$ cat config.mk
export PLATFORM = asap7
export DESIGN_NAME = adc_pipe
export DESIGN_NICKNAME = d
export VERILOG_FILES = /design/src/rtl/adc_pipe.sv
export SDC_FILE = /design/constraint.sdc
export NUM_CORES = 1
export LEC_CHECK = 0
export BUFFER_PORTS_ARGS = -buffer_cell BUFx2_ASAP7_75t_R
export CAP_MARGIN = 20
export CORE_MARGIN = 2
export CORE_UTILIZATION = 40
export CORNER = BC
export CTS_CLUSTER_SIZE = 40
export DETAILED_ROUTE_END_ITERATION = 12
export PLACE_DENSITY_LB_ADDON = 0.25
export SLEW_MARGIN = 20
export SYNTH_ARGS = -nofsm -noshare
export SYNTH_HDL_FRONTEND = slang
export SYNTH_SLANG_ARGS = --single-unit
$ cat constraint.sdc
# times in ps, capacitances in fF
create_clock -name clk -period 848 [get_ports clk]
set_input_delay 127.2 -clock clk [delete_from_list [all_inputs] [get_ports clk]]
set_output_delay 127.2 -clock clk [all_outputs]
set_load 0.5 [all_outputs]
$ cat src/rtl/adc_pipe.sv
// adc_pipe: pipelined add/subtract-with-carry, one CHUNK-bit carry stage per register stage
//
// Parameters:
//   WIDTH      operand/result width, must be a multiple of CHUNK
//   CHUNK      bits resolved per stage; latency STAGES = WIDTH/CHUNK cycles
// Ports:
//   clk        rising-edge clock
//   rst_n      asynchronous active-low reset
//   in_valid   operand beat valid        in_ready   beat accepted this cycle
//   a, b       operands                  C0         carry in
//   sub        1: a + ~b + C0, 0: a + b + C0
//   out_valid  result valid              out_ready  downstream accepts result
//   s          sum/difference            Co         carry out of bit WIDTH-1
//   ovf        signed overflow
// Build option:
//   ADC_PIPE_SAT_EN adds input sat; a sat beat that overflows returns the saturated value.
module adc_pipe #(
  parameter int WIDTH = 32,
  parameter int CHUNK = 8
) (
  input  logic             clk,
  input  logic             rst_n,
  input  logic             in_valid,
  output logic             in_ready,
  input  logic [WIDTH-1:0] a,
  input  logic [WIDTH-1:0] b,
  input  logic             C0,
  input  logic             sub,
`ifdef ADC_PIPE_SAT_EN
  input  logic             sat,
`endif
  output logic             out_valid,
  input  logic             out_ready,
  output logic [WIDTH-1:0] s,
  output logic             Co,
  output logic             ovf
);
  localparam int STAGES = WIDTH / CHUNK;
  localparam int L = STAGES - 1;

  if (WIDTH % CHUNK != 0 || CHUNK > WIDTH) begin : g_bad_cfg
    $error("adc_pipe: WIDTH must be a positive multiple of CHUNK");
  end

  // Per-stage registers. Operands travel whole so the final stage still sees the MSBs
  // for overflow; b is stored already conditionally inverted.
  logic [WIDTH-1:0] a_r [STAGES];
  logic [WIDTH-1:0] b_r [STAGES];
  logic [WIDTH-1:0] s_r [STAGES];
  logic             c_r [STAGES];
  logic             v_r [STAGES];
  logic [WIDTH-1:0] s_d [STAGES];
  logic             c_d [STAGES];
  logic             adv;

  // Whole pipe moves together; it only freezes when the output beat is blocked.
  assign adv = !v_r[L] || out_ready;
  assign in_ready = adv;

  always_comb begin
    logic [WIDTH-1:0] pa, pb, ps;
    logic             pc;
    logic [CHUNK:0]   sm;
    for (int k = 0; k < STAGES; k++) begin
      pa = (k == 0) ? a : a_r[(k == 0) ? 0 : k - 1];
      pb = (k == 0) ? (sub ? ~b : b) : b_r[(k == 0) ? 0 : k - 1];
      ps = (k == 0) ? '0 : s_r[(k == 0) ? 0 : k - 1];
      pc = (k == 0) ? C0 : c_r[(k == 0) ? 0 : k - 1];
      sm = {1'b0, pa[k*CHUNK +: CHUNK]} + {1'b0, pb[k*CHUNK +: CHUNK]} + (CHUNK+1)'(pc);
      s_d[k] = ps;
      s_d[k][k*CHUNK +: CHUNK] = sm[CHUNK-1:0];
      c_d[k] = sm[CHUNK];
    end
  end

  always_ff @(posedge clk or negedge rst_n) begin
    if (!rst_n) begin
      for (int k = 0; k < STAGES; k++) begin
        a_r[k] <= '0;
        b_r[k] <= '0;
        s_r[k] <= '0;
        c_r[k] <= 1'b0;
        v_r[k] <= 1'b0;
      end
    end else if (adv) begin
      for (int k = 0; k < STAGES; k++) begin
        a_r[k] <= (k == 0) ? a : a_r[(k == 0) ? 0 : k - 1];
        b_r[k] <= (k == 0) ? (sub ? ~b : b) : b_r[(k == 0) ? 0 : k - 1];
        v_r[k] <= (k == 0) ? in_valid : v_r[(k == 0) ? 0 : k - 1];
        s_r[k] <= s_d[k];
        c_r[k] <= c_d[k];
      end
    end
  end

  logic a_msb;
  assign a_msb = a_r[L][WIDTH-1];
  assign out_valid = v_r[L];
  assign Co = c_r[L];
  assign ovf = (a_msb == b_r[L][WIDTH-1]) && (s_r[L][WIDTH-1] != a_msb);

`ifdef ADC_PIPE_SAT_EN
  logic sat_r [STAGES];
  always_ff @(posedge clk or negedge rst_n) begin
    if (!rst_n) begin
      for (int k = 0; k < STAGES; k++) sat_r[k] <= 1'b0;
    end else if (adv) begin
      for (int k = 0; k < STAGES; k++) sat_r[k] <= (k == 0) ? sat : sat_r[(k == 0) ? 0 : k - 1];
    end
  end
  // Clamp toward the sign of a: positive overflow -> max, negative -> min.
  assign s = (sat_r[L] && ovf) ? {a_msb, {(WIDTH-1){~a_msb}}} : s_r[L];
`else
  assign s = s_r[L];
`endif
endmodule

# Word level (Yosys, flattened, before mapping)
# Index checks and enable logic that the tools add are counted.
[op_classes]
bitwise = 1
n_reduce_logical = 3
n_eq_ne = 2
n_addsub = 8
n_mux = 1
[ops]
columns = ["op", "n"]
rows = [
  ["8-bit by 8-bit adder with 9-bit output", 4],
  ["9-bit by 1-bit adder with 9-bit output", 4],
  ["32-bit 2-to-1 mux", 1],
  ["32-bit NOT", 1],
  ["1-bit == test", 1],
  ["1-bit logical AND", 1],
  ["1-bit zero test", 1],
  ["1-bit logical OR", 1],
  ["1-bit inequality test", 1],
]
[word_totals]
in_bits = 70
output_inout_bits = 36
elab_cells = 35
register_bits = 344

# Longest topological paths before layout
# Gate-level depths: netlist (run 1).
[logic_depth]
word_depth = 4
mapped_depth = 13
ltp_nobuf = 12

# Worst setup path after synthesis (run 1)
# Ideal clock, no wire load.
[synth_timing]
path_type = "input to register"
start = "in sub"
end = "reg s_r, in the netlist s_d[70]"
slack_ps = 428.3
cell_stages = 13
t_arrival_ps = 414.0
required_ps = 842.4
path_cell_list = "BUFx6f > BUFx2 > BUFx2 > XOR2x2 > FAx1 > INVx1 > FAx1 > INVx1 > OR3x1 > OA211x2 > AO221x1 > AND5x1 > OR3x2"
[synth_between]
elab_chain_cells = 3
[synth_lines]
columns = ["element", "line", "rtl"]
rows = [
  ["start: declaration", "28", "input logic sub,"],
  ["32-bit 2-to-1 mux", "--", ""],
  ["8-bit by 8-bit adder with 9-bit output", "69", "sm = {1'b0, pa[k*CHUNK +: CHUNK]} + {1'b0, pb[k*CHUNK +: CHUNK]} + (CHUNK+1)'(pc);"],
  ["9-bit by 1-bit adder with 9-bit output", "69", ""],
  ["end signal: indexed assignment", "90", "s_r[k] <= s_d[k];"],
  ["end: declaration", "49", "logic [WIDTH-1:0] s_r [STAGES];"],
]
# No other way between the ends.
# A chain may end at the register's enable or synchronous reset.

# Worst setup path in the final report (run 1)
[layout_timing]
start = "in out_ready"
end = "out in_ready"
[layout_between]
elab_chain_cells = 1
[layout_lines]
columns = ["element", "line", "rtl"]
rows = [
  ["start: declaration", "33", "input logic out_ready,"],
  ["1-bit logical OR", "57", "assign adv = !v_r[L] || out_ready;"],
  ["end: declaration", "24", "output logic in_ready,"],
]
# No other way between the ends.

==> out/results.ini, run 1 <==
[final_layout]
diodes=0
final_core_util_pct=47.3
synthToLayoutAreaGrowth_pct=16.4
design.final.nets=1207
layoutNonFillerInstCount=1275
post_route_cells_drive_above_1_share_pct=35.1

[synthesis]
synthesis.instances=858
synth.avg_cell_area_um2=0.161
yosys.area.top_type=DFFASRHQNx1_ASAP7_75t_R
mappedNetlistArea_um2=138
seq_area_frac_synth_pct=51.1
yosys.area.top_type_share_pct=51.1
synth_area_leaders=DFFASRHQNx1_ASAP7_75t_R, AOI21x1_ASAP7_75t_R, XOR2x2_ASAP7_75t_R
synth_seq_cells=186
post_synth_num_cell_types=33
ys.warnings.count=1

[status]
result_of_the_run=complete, no violations

[place]
gp_routability_congestion=0.526
half_perimeter_wire_length_after_placement_um=1670
dp.cells=1242
port_buffers=105

[floorplan]
die_height_um=22.6
core_area_um2=339
io_pins=106
die_w_um=22.6
floorplan.rows=68
die_area_um2=509
initial_core_util_pct=40.7

[setup_path]
critPathSlowestCell=INVx3_ASAP7_75t_R
path_depth_of_the_worst_reg2reg_path=7
critPathRequiredTime_ps=721
regToRegEndpoint=s_d[71]$_DFFE_PN0P_
timing.critical_path.from_type=input port
cp_cell_sequence=BUFx2 -> NOR2x2 -> INVx3 -> BUFx2
crit_path_max_fanout=48
crit_family=buffers and inverters
crit_path_max_incr_delay_ps=64
timing.setup.critical_path_class=input port to output pin
setup.worst_path.end_class=output pin
critPathArrivalTime_ps=298
critical_path.n_buffers_inverters=3
critical_path.most_common_cell=BUFx2_ASAP7_75t_R
r2r-start=out_valid$_DFFE_PN0P_
ff2ff_setup_slack_ps=496

[timing]
setup-violations-final=0
worst_pin_slew_ps=192
fmax_ghz=2.35
rsz0062_at_grt=no
final_period_minus_worst_setup_slack_ps=425
timing.max_slew.rel_slack_pct=40.0
finalMaxSlewViolations=0
timing.clock.skew_ps=4.93
setup_tns_ps=0
report.final.hold_viol_count=0
layout_worst_path_cycle_share_pct=50.1

[grt]
gr-usage-m4_pct=2.34
grt_first_pass_wirelength_um=3870
gr-usage-m3_pct=10.7
first_global_vias=7297
busiest_layer=M2
grt_start_max_net_pins=123
globalRouteOverflowTotal=0
globalRoutem2Util_pct=14.0
track_usage_pct=5.85

[clock_tree]
clk-insertion-delay-late_ps=64
tritoncts_num_sinks=186
count_of_cells_resized_by_post_cts_repair=0
tritoncts=done
tritoncts.num_buffers=17
ctsHoldBuffers=0
post-cts-setup-buffer-count=0
cts_max_path_buffers=2
cts.reportedPaths.clkPinSlew_ps=15
cts-htree-levels=4
cts_root_buffer=BUFx4_ASAP7_75t_R

[detailed_routing]
wl_m2_um=1010
dr.first_iter.drc_count=234
drt_pre_antenna_iters=4
m3_wirelength_um=1120
route.antenna.remaining_nets=0
detail_route.drc_violations=0
avgViaCountPerCell=6.26
drt-wirelength-per-cell_um=1.87
detailroute.via_count=7981
wirelength_um=2390
m4_length_um=189

[worst_hold_path]
min-delay-start=v_r[1]$_DFFE_PN0P_
number_of_cells_on_the_worst_hold_path=1
min_to=out_valid$_DFFE_PN0P_
hold_path_class=flop to flop

[power]
vdd_ir_drop_max_mv=2.51
power_density_nw_per_um2=10200
static-leakage-power_uw=0.0795

[flow_run]
max_cap_check_violation_count=0

[layer usage]
metal	vias to the layer above	share of wire [%]
M1	3096	-
M6	0	0
M3	320	47
M2	4495	42
M5	0	3.3
M4	70	7.9
M7	-	0
[kinds of logic after synthesis]
| kind of cell | after synthesis | synth area share [%] |
|---|---|---|
| adders and majority gates | 41 | 4.48 |
| buffers and inverters | 126 | 5.05 |
| DFF | 186 | 51.1 |
| xor gates and xnor gates | 70 | 8.14 |
| and+or+nand+nor | 213 | 13.7 |
| AOI/OAI and AO/OA | 221 | 17.4 |
| other | 1 | 0.0317 |
[through the flow]
| step | worst slack, ps | hold slack (ps) | instance area (µm²) | total power [µW] |
|---|---|---|---|---|
| floorplan | 428 | 35.6 | 146 | 1260 |
| global placement | 395 | 38.0 | 155 | 1360 |
| detailed placement | 389 | 38.3 | 155 | 1370 |
| CTS | 411 | 36.0 | 160 | 1640 |
| global route | 409 | 35.4 | 160 | 1690 |
| finish | 423 | 34.6 | 160 | 1630 |
[cell usage in the layout (no fill, tap or decap), types with 6 or more instances in the layout]
cell type                count
NAND2x1_ASAP7_75t_R         65
BUFx10_ASAP7_75t_R          16
OA211x2_ASAP7_75t_R          7
AND2x2_ASAP7_75t_R          80
TIEHIx1_ASAP7_75t_R        186
NOR2x1_ASAP7_75t_R          46
XOR2x2_ASAP7_75t_R          45
AO221x1_ASAP7_75t_R          6
MAJx2_ASAP7_75t_R           30
DFFASRHQNx1_ASAP7_75t_R    186
AOI21x1_ASAP7_75t_R         77
BUFx2_ASAP7_75t_R          107
INVx1_ASAP7_75t_R           77
XNOR2x2_ASAP7_75t_R         25
OA21x2_ASAP7_75t_R          59
AND3x1_ASAP7_75t_R          10
FAx1_ASAP7_75t_R            11
AO21x1_ASAP7_75t_R          58
[cells in the mapped netlist, drive strengths merged]
cell type and n:
AOI221 3, OR2 1, AO221 6, NAND3 2, OA21 59, AO31 1
BUF 47, AND3 10, AOI21 77, TIEHI 1, XNOR2 25, OAI22 2
OAI21 2, AO32 1, OR5 1, AND5 1, INV 79, OA31 1
XOR2 45, NAND2 65, NOR3 1, OA211 7, OR3 5, AND2 80
NOR2 47, FA 11, DFFASRHQN 186, AO21 58, MAJ 30, OA22 4
[power breakdown]
part / internal (µW) / switching [µW] / leakage, µW
Sequential: 546 / 117 / 0.0224
Combinational: 395 / 296 / 0.0524
Clock: 153 / 124 / 0.00476
[worst register-to-register path, delay by kind of cell, from the launching register on]
kind	cells	stage delay (ps)
buffers and inverters	2	140
and+or+nand+nor	3	112
DFF	1	50
AOI/OAI and AO/OA	2	33
[worst max-delay path by stage]
stage                          from                   to  cells past startpoint
after floorplan                 sub  s_d[70]$_DFFE_PN0P_                     13
after global placement          sub  s_d[70]$_DFFE_PN0P_                     11
after detailed placement        sub  s_d[70]$_DFFE_PN0P_                     11
after CTS                 out_ready             in_ready                      4
after global routing      out_ready             in_ready                      4
final                     out_ready             in_ready                      4
[layout make-up]
class	instances	area [µm²]
clock buffer	25	4.58
multi-input combinational	545	60.4
fill	1756	179
clock inverter	7	0.656
tap	136	3.97
inverter	79	3.50
timing repair buffer	111	8.68
tie	186	8.14
sequential	186	70.5
[sequential cells by signal, indices dropped and copies added (netlist names)]
| register | count |
|---|---|
| s | 32 |
| Co | 1 |
| a_r | 48 |
| c_r | 3 |
| out_valid | 1 |
| b_r | 49 |
| s_d | 48 |
| v_r | 3 |
| a_msb | 1 |
No activity file was read; power rests on OpenSTA's default activity.
==> run 2: changes to the inputs <==
Clock period 848 ps to 440 ps, I/O delays scaled along.
==> out/results.ini, run 2 (same netlist as run 1, synthesis figures left out) <==
[status]
result_of_the_run=complete, no violations

[grt]
grt_start_max_net_pins=120  ; -2.4%
track_usage_pct=5.87  ; +0.022 points
gr-usage-m4_pct=2.33  ; -0.015 points
gr-usage-m3_pct=10.2  ; -0.51 points
grt_first_pass_wirelength_um=3880  ; +0.15%
first_global_vias=7195  ; -1.4%
globalRoutem2Util_pct=14.6  ; +0.59 points
busiest_layer=M2
globalRouteOverflowTotal=0  ; unchanged

[setup_path]
path_depth_of_the_worst_reg2reg_path=12  ; +5
timing.setup.critical_path_class=flop to flop
r2r-start=c_r[1]$_DFFE_PN0P_
crit_path_max_fanout=3  ; -94%
timing.critical_path.from_type=flop
critPathArrivalTime_ps=339  ; +41 ps
ff2ff_setup_slack_ps=152  ; -345 ps
setup.worst_path.end_class=flop
critPathRequiredTime_ps=490  ; -230 ps
regToRegEndpoint=s[31]$_DFFE_PN0P_

[power]
power.share.combinational_pct=41.6  ; -0.8 points
static-leakage-power_uw=0.0810  ; +1.9%
reg_power_share_pct=39.8  ; -0.8 points
power.internal_uw=2160  ; +98%
power_density_nw_per_um2=19700  ; +94%
clock_power_share_pct=18.7  ; +1.7 points
power.switching_fraction_pct=32.5  ; -0.41 points
power.net_switching_uw=1040  ; +94%
vdd_ir_drop_max_mv=6.70  ; +170%

[floorplan]
io_pins=106  ; unchanged
die_w_um=22.6  ; unchanged
die_height_um=22.6  ; unchanged
die_area_um2=509  ; unchanged
initial_core_util_pct=40.7  ; unchanged
core_area_um2=339  ; unchanged
floorplan.rows=68  ; unchanged

[timing]
fin_ws_ps=152  ; -271 ps
worst_pin_slew_ps=227  ; +34.7 ps
final_period_minus_worst_setup_slack_ps=288
report.final.hold_viol_count=0  ; unchanged
fmax_ghz=3.47
rsz0062_at_grt=no
timing.max_slew.rel_slack_pct=29.2  ; -11 points
setup_tns_ps=0  ; unchanged
setup-violations-final=0  ; unchanged
layout_worst_path_cycle_share_pct=65.5
timing.clock.skew_ps=4.62  ; -0.313 ps
finalMaxSlewViolations=0  ; unchanged

[final_layout]
synthToLayoutAreaGrowth_pct=17.8
largest_register_ff_count=49  ; unchanged
design.final.nets=1213  ; +0.50%
diodes=0  ; unchanged
most_used_cells_in_the_layout_excluding_fill_and_tap_cells=DFFASRHQNx1_ASAP7_75t_R, TIEHIx1_ASAP7_75t_R, BUFx2_ASAP7_75t_R, AND2x2_ASAP7_75t_R
largest-register=b_r
post_route_cells_drive_above_1_share_pct=35.5  ; +0.34 points

[clock_tree]
ctsHoldBuffers=0  ; unchanged
tritoncts=done
post-cts-setup-buffer-count=0  ; unchanged
cts_max_path_buffers=2  ; unchanged
cts.reportedPaths.clkPinSlew_ps=14  ; about the same
count_of_cells_resized_by_post_cts_repair=0  ; unchanged
tritoncts_num_sinks=186  ; unchanged
tritoncts.num_buffers=17  ; unchanged
clk-insertion-delay-late_ps=65  ; about the same
cts_root_buffer=BUFx4_ASAP7_75t_R
cts-htree-levels=4  ; unchanged

[detailed_routing]
drt-wirelength-per-cell_um=1.87  ; -0.30%
detailroute.via_count=8065  ; +1.1%
detail_route.drc_violations=0  ; unchanged
wirelength_um=2390  ; +0.17%
route.antenna.remaining_nets=0  ; unchanged
m3_wirelength_um=1080  ; -3.3%
m4_length_um=172  ; -9.0%
avgViaCountPerCell=6.30  ; +0.58%
dr.first_iter.drc_count=162  ; -31%
wl_m2_um=1050  ; +4.0%
drt_pre_antenna_iters=3  ; -1

[place]
half_perimeter_wire_length_after_placement_um=1690  ; +0.91%
port_buffers=105  ; unchanged
pre_cts_setup_slack_ps=99.3  ; -290 ps
gp_routability_congestion=0.525  ; about the same

[worst_hold_path]
hold_path_class=input port to asynchronous set/reset pin

[flow_run]
max_cap_check_violation_count=0  ; unchanged

## run 2: worst max-delay path, cell delays in order, from the launching register on
cell and delay, ps:
DFFASRHQNx1_ASAP7_75t_R 49, INVx1_ASAP7_75t_R 14, FAx1_ASAP7_75t_R 15, INVx1_ASAP7_75t_R 12, FAx1_ASAP7_75t_R 20, INVx1_ASAP7_75t_R 15, FAx1_ASAP7_75t_R 23, MAJx2_ASAP7_75t_R 26
MAJx2_ASAP7_75t_R 23, MAJx2_ASAP7_75t_R 21, MAJx2_ASAP7_75t_R 20, XNOR2x2_ASAP7_75t_R 20, OA21x2_ASAP7_75t_R 14
## run 2: area by class of cell
cell class / count / area [µm²]
Fill cell: 1741 / 177
Sequential cell: 186 / 70.5
Multi-Input combinational cell: 545 / 60.4
Timing Repair Buffer: 117 / 9.32
Tie cell: 186 / 8.14
Clock buffer: 25 / 5.23
Tap cell: 136 / 3.97
Inverter: 79 / 3.50
Clock inverter: 7 / 1.34
## run 2: worst max-delay path by stage
| stage | slack [ps] | startpoint | end | cells past startpoint |
|---|---|---|---|---|
| 2_1_floorplan | 82 | sub | s_d[70]$_DFFE_PN0P_ | 13 |
| 3_3_place_gp | 99 | sub | s_d[70]$_DFFE_PN0P_ | 10 |
| 3_5_place_dp | 99 | sub | s_d[70]$_DFFE_PN0P_ | 10 |
| 4_1_cts | 149 | out_valid$_DFFE_PN0P_ | in_ready | 3 |
| 5_1_grt | 139 | out_valid$_DFFE_PN0P_ | in_ready | 3 |
| 6_report | 152 | c_r[1]$_DFFE_PN0P_ | s[31]$_DFFE_PN0P_ | 12 |
## run 2: power groups by stage
stage	logic, µW	registers [µW]	clock network [µW]
2_1_floorplan	1160	1270	0
3_5_place_dp	1340	1290	0
3_3_place_gp	1330	1290	0
4_1_cts	1350	1280	607
5_1_grt	1410	1300	626
6_report	1330	1280	598
## run 2: per-layer routing
metal | up-vias | share of wire [%]
M1 | 3108 | -
M2 | 4591 | 44
M3 | 286 | 45
M4 | 76 | 7.2
M5 | 2 | 4.1
M6 | 2 | 0
M7 | - | 0
## run 2: through the flow
step	utilization, %	instances	hold slack (ps)	instance area (µm²)	power [µW]
2_1_floorplan	-	1043	35.6	146	2430
3_3_place_gp	46.0	1249	38.2	156	2630
3_5_place_dp	46.0	1249	37.4	156	2640
4_1_cts	47.9	1281	9.82	162	3230
5_1_grt	47.9	1281	7.06	162	3330
6_report	47.9	1281	10.3	162	3210
==> run 3: changes to the inputs <==
Settings changed: ABC_AREA set to 1.
Clock period 440 ps to 270 ps, I/O delays scaled along.
==> out/results.ini, run 3 <==
[clock_tree]
cts_root_buffer=BUFx4_ASAP7_75t_R
cts.reportedPaths.clkPinSlew_ps=14  ; about the same
tritoncts.num_buffers=17  ; unchanged
post-cts-setup-buffer-count=0  ; unchanged
tritoncts_num_sinks=186  ; unchanged
count_of_cells_resized_by_post_cts_repair=0  ; unchanged
ctsHoldBuffers=52  ; +52
cts-htree-levels=4  ; unchanged
tritoncts=done
cts_max_path_buffers=2  ; unchanged
clk-insertion-delay-late_ps=64  ; about the same

[status]
result_of_the_run=complete, no violations

[floorplan]
die_w_um=22.6  ; about the same
die_height_um=22.6  ; about the same
core_area_um2=339  ; unchanged
floorplan.rows=68  ; unchanged
io_pins=106  ; unchanged
initial_core_util_pct=40.7  ; about the same
die_area_um2=509  ; about the same

[synthesis]
async_reset_ff_share_pct=100  ; unchanged
post_synth_num_cell_types=29  ; -12%
synth.avg_cell_area_um2=0.151  ; -6.1%
synth_area_leaders=DFFASRHQNx1_ASAP7_75t_R, AO21x1_ASAP7_75t_R, NOR2x1_ASAP7_75t_R
commonest_cells_in_the_synthesized_netlist=DFFASRHQNx1_ASAP7_75t_R, AO21x1_ASAP7_75t_R, NOR2x1_ASAP7_75t_R
synthesis.instances=913  ; +6.4%
synth-main-ff-cell=DFFASRHQNx1_ASAP7_75t_R
yosys.area.top_type=DFFASRHQNx1_ASAP7_75t_R
ys.warnings.count=1  ; unchanged
yosys.area.top_type_share_pct=51.2  ; about the same
synthMostInstantiatedCell=DFFASRHQNx1_ASAP7_75t_R
mappedNetlistArea_um2=138  ; about the same
synth_seq_cells=186  ; unchanged
seq_area_frac_synth_pct=51.2  ; about the same

[final_layout]
largest-register=b_r
diodes=0  ; unchanged
post_route_cells_drive_above_1_share_pct=29.3  ; -6.1 points
synthToLayoutAreaGrowth_pct=20.1
most_used_cells_in_the_layout_excluding_fill_and_tap_cells=DFFASRHQNx1_ASAP7_75t_R, TIEHIx1_ASAP7_75t_R, BUFx2_ASAP7_75t_R, AO21x1_ASAP7_75t_R, NOR2x1_ASAP7_75t_R
largest_register_ff_count=49  ; unchanged
design.final.nets=1334  ; +10%

[power]
power.share.combinational_pct=45.2  ; +3.6 points
power.net_switching_uw=1880  ; +80%
clock_power_share_pct=15.9  ; -2.8 points
vdd_ir_drop_max_mv=8.04  ; +20%
power.internal_uw=3380  ; +56%
power.switching_fraction_pct=35.8  ; +3.2 points
reg_power_share_pct=38.8  ; -1.0 points
static-leakage-power_uw=0.0781  ; -3.6%
power_density_nw_per_um2=31800  ; +61%

[setup_path]
timing.critical_path.from_type=flop
path_depth_of_the_worst_reg2reg_path=10  ; -2
crit_path_max_fanout=26  ; +23
r2r-start=c_r[3]$_DFFE_PN0P_
setup.worst_path.end_class=output pin
critPathArrivalTime_ps=199  ; -140 ps
cp_cell_sequence=NOR2x2 -> INVx3 -> BUFx2
regToRegEndpoint=s_d[46]$_DFFE_PN0P_
crit_path_max_incr_delay_ps=49  ; about the same
timing.setup.critical_path_class=flop to output pin
ff2ff_setup_slack_ps=32  ; -120 ps
critPathRequiredTime_ps=230  ; -261 ps
critPathSlowestCell=DFFASRHQNx1_ASAP7_75t_R

[timing]
timing.clock.skew_ps=4.90  ; +0.274 ps
layout_worst_path_cycle_share_pct=88.5
setup_tns_ps=0  ; unchanged
finalMaxSlewViolations=0  ; unchanged
worst_pin_slew_ps=87.3  ; -139 ps
setup-violations-final=0  ; unchanged
timing.max_slew.rel_slack_pct=72.7  ; +44 points
final_period_minus_worst_setup_slack_ps=239
rsz0062_at_grt=no
fin_ws_ps=30.9  ; -121 ps
fmax_ghz=4.18
report.final.hold_viol_count=0  ; unchanged

[place]
pre_cts_setup_slack_ps=35.2  ; -64.2 ps
port_buffers=105  ; unchanged
half_perimeter_wire_length_after_placement_um=1750  ; +3.9%
gp_routability_congestion=0.544  ; +3.6%

[detailed_routing]
drt-wirelength-per-cell_um=1.69  ; -9.6%
detail_route.drc_violations=0  ; unchanged
drt_pre_antenna_iters=4  ; +1
detailroute.via_count=8236  ; +2.1%
avgViaCountPerCell=5.88  ; -6.6%
dr.first_iter.drc_count=198  ; +22%
wirelength_um=2370  ; -1.2%
route.antenna.remaining_nets=0  ; unchanged

[flow_run]
max_cap_check_violation_count=0  ; unchanged

[worst_hold_path]
hold_path_class=input port to flop
number_of_cells_on_the_worst_hold_path=3
min-delay-start=a[1]
min_to=s_d[65]$_DFFE_PN0P_

[grt]
grt_first_pass_wirelength_um=3830  ; -1.3%
track_usage_pct=5.76  ; -0.11 points
globalRouteOverflowTotal=0  ; unchanged
first_global_vias=7656  ; +6.4%
grt_start_max_net_pins=54  ; -55%

[run 3: cell types whose count changed after synthesis, moves of 17 or more]
cell | previous run | this run
XNOR2x2_ASAP7_75t_R | 25 | 8
NOR2x1_ASAP7_75t_R | 47 | 123
AOI21x1_ASAP7_75t_R | 77 | 55
OA21x2_ASAP7_75t_R | 59 | 14
NAND2x1_ASAP7_75t_R | 65 | 40
INVx1_ASAP7_75t_R | 78 | 114
MAJx2_ASAP7_75t_R | 30 | 4
AO21x1_ASAP7_75t_R | 58 | 144
[run 3: area by class of cell]
class                   count  area, µm²
fillers                  1797        174
flip-flops and latches    186       70.5
multi-input cells         567       59.0
repair buffers            179       13.8
tie cells                 186       8.14
inverters                 116       5.13
clock buffers              22       4.21
well taps                 136       3.97
clock inverters             9      0.744
[run 3: critical path: cells and delay by family, from the launching register on]
| family | cells | cell delay, ps |
|---|---|---|
| simple gates | 1 | 16 |
| buf+inv | 2 | 53 |
| flops | 1 | 49 |
[run 3: kinds of logic after synthesis]
kind of cell,count (synthesis),synth area share [%]
other cells,1,0.0317
xor+xnor,65,7.62
compound gates,239,17.2
fa+ha+maj,15,2.01
buf+inv,159,6.03
flops,186,51.2
simple gates,248,16.0
[run 3: power groups by stage]
stage / combinational [µW] / sequential (µW) / clock, µW
final: 2380 / 2040 / 840
after CTS: 2410 / 2050 / 855
after floorplan: 2060 / 2040 / 0
after detailed placement: 2390 / 2070 / 0
after global routing: 2520 / 2070 / 886
after global placement: 2380 / 2070 / 0
[run 3: per-layer routing]
metal / up-vias / wire length [µm] / share of wire [%] / GRT usage (%)
M7: - / 0 / 0 / 0
M4: 75 / 139 / 5.9 / 1.73
M1: 3318 / - / - / -
M3: 276 / 1140 / 48 / 11.2
M5: 0 / 105 / 4.4 / 2.16
M6: 0 / 0 / 0 / 0
M2: 4567 / 981 / 41 / 13.2
[run 3: per-stage QoR]
step           utilization [%]  cell area [µm²]  hold slack (ps)  instances  total power [µW]
2_1_floorplan                -              146             23.6       1098              4100
3_3_place_gp              46.2              157             37.5       1317              4450
3_5_place_dp              46.2              157             37.5       1317              4460
4_1_cts                   48.8              165            0.549       1400              5310
5_1_grt                   48.8              166            0.128       1401              5480
6_report                  48.8              166             4.09       1401              5260
[run 3: how the worst max path moves through the flow]
stage                                     start                  end  slack [ps]
final                     out_valid$_DFFE_PN0P_             in_ready          31
after global placement       c_r[3]$_DFFE_PN0P_  s_d[46]$_DFFE_PN0P_          37
after CTS                    c_r[3]$_DFFE_PN0P_  s_d[46]$_DFFE_PN0P_          30
after global routing      out_valid$_DFFE_PN0P_             in_ready          21
after detailed placement     c_r[3]$_DFFE_PN0P_  s_d[46]$_DFFE_PN0P_          35
after floorplan                             sub  s_d[68]$_DFFE_PN0P_          19
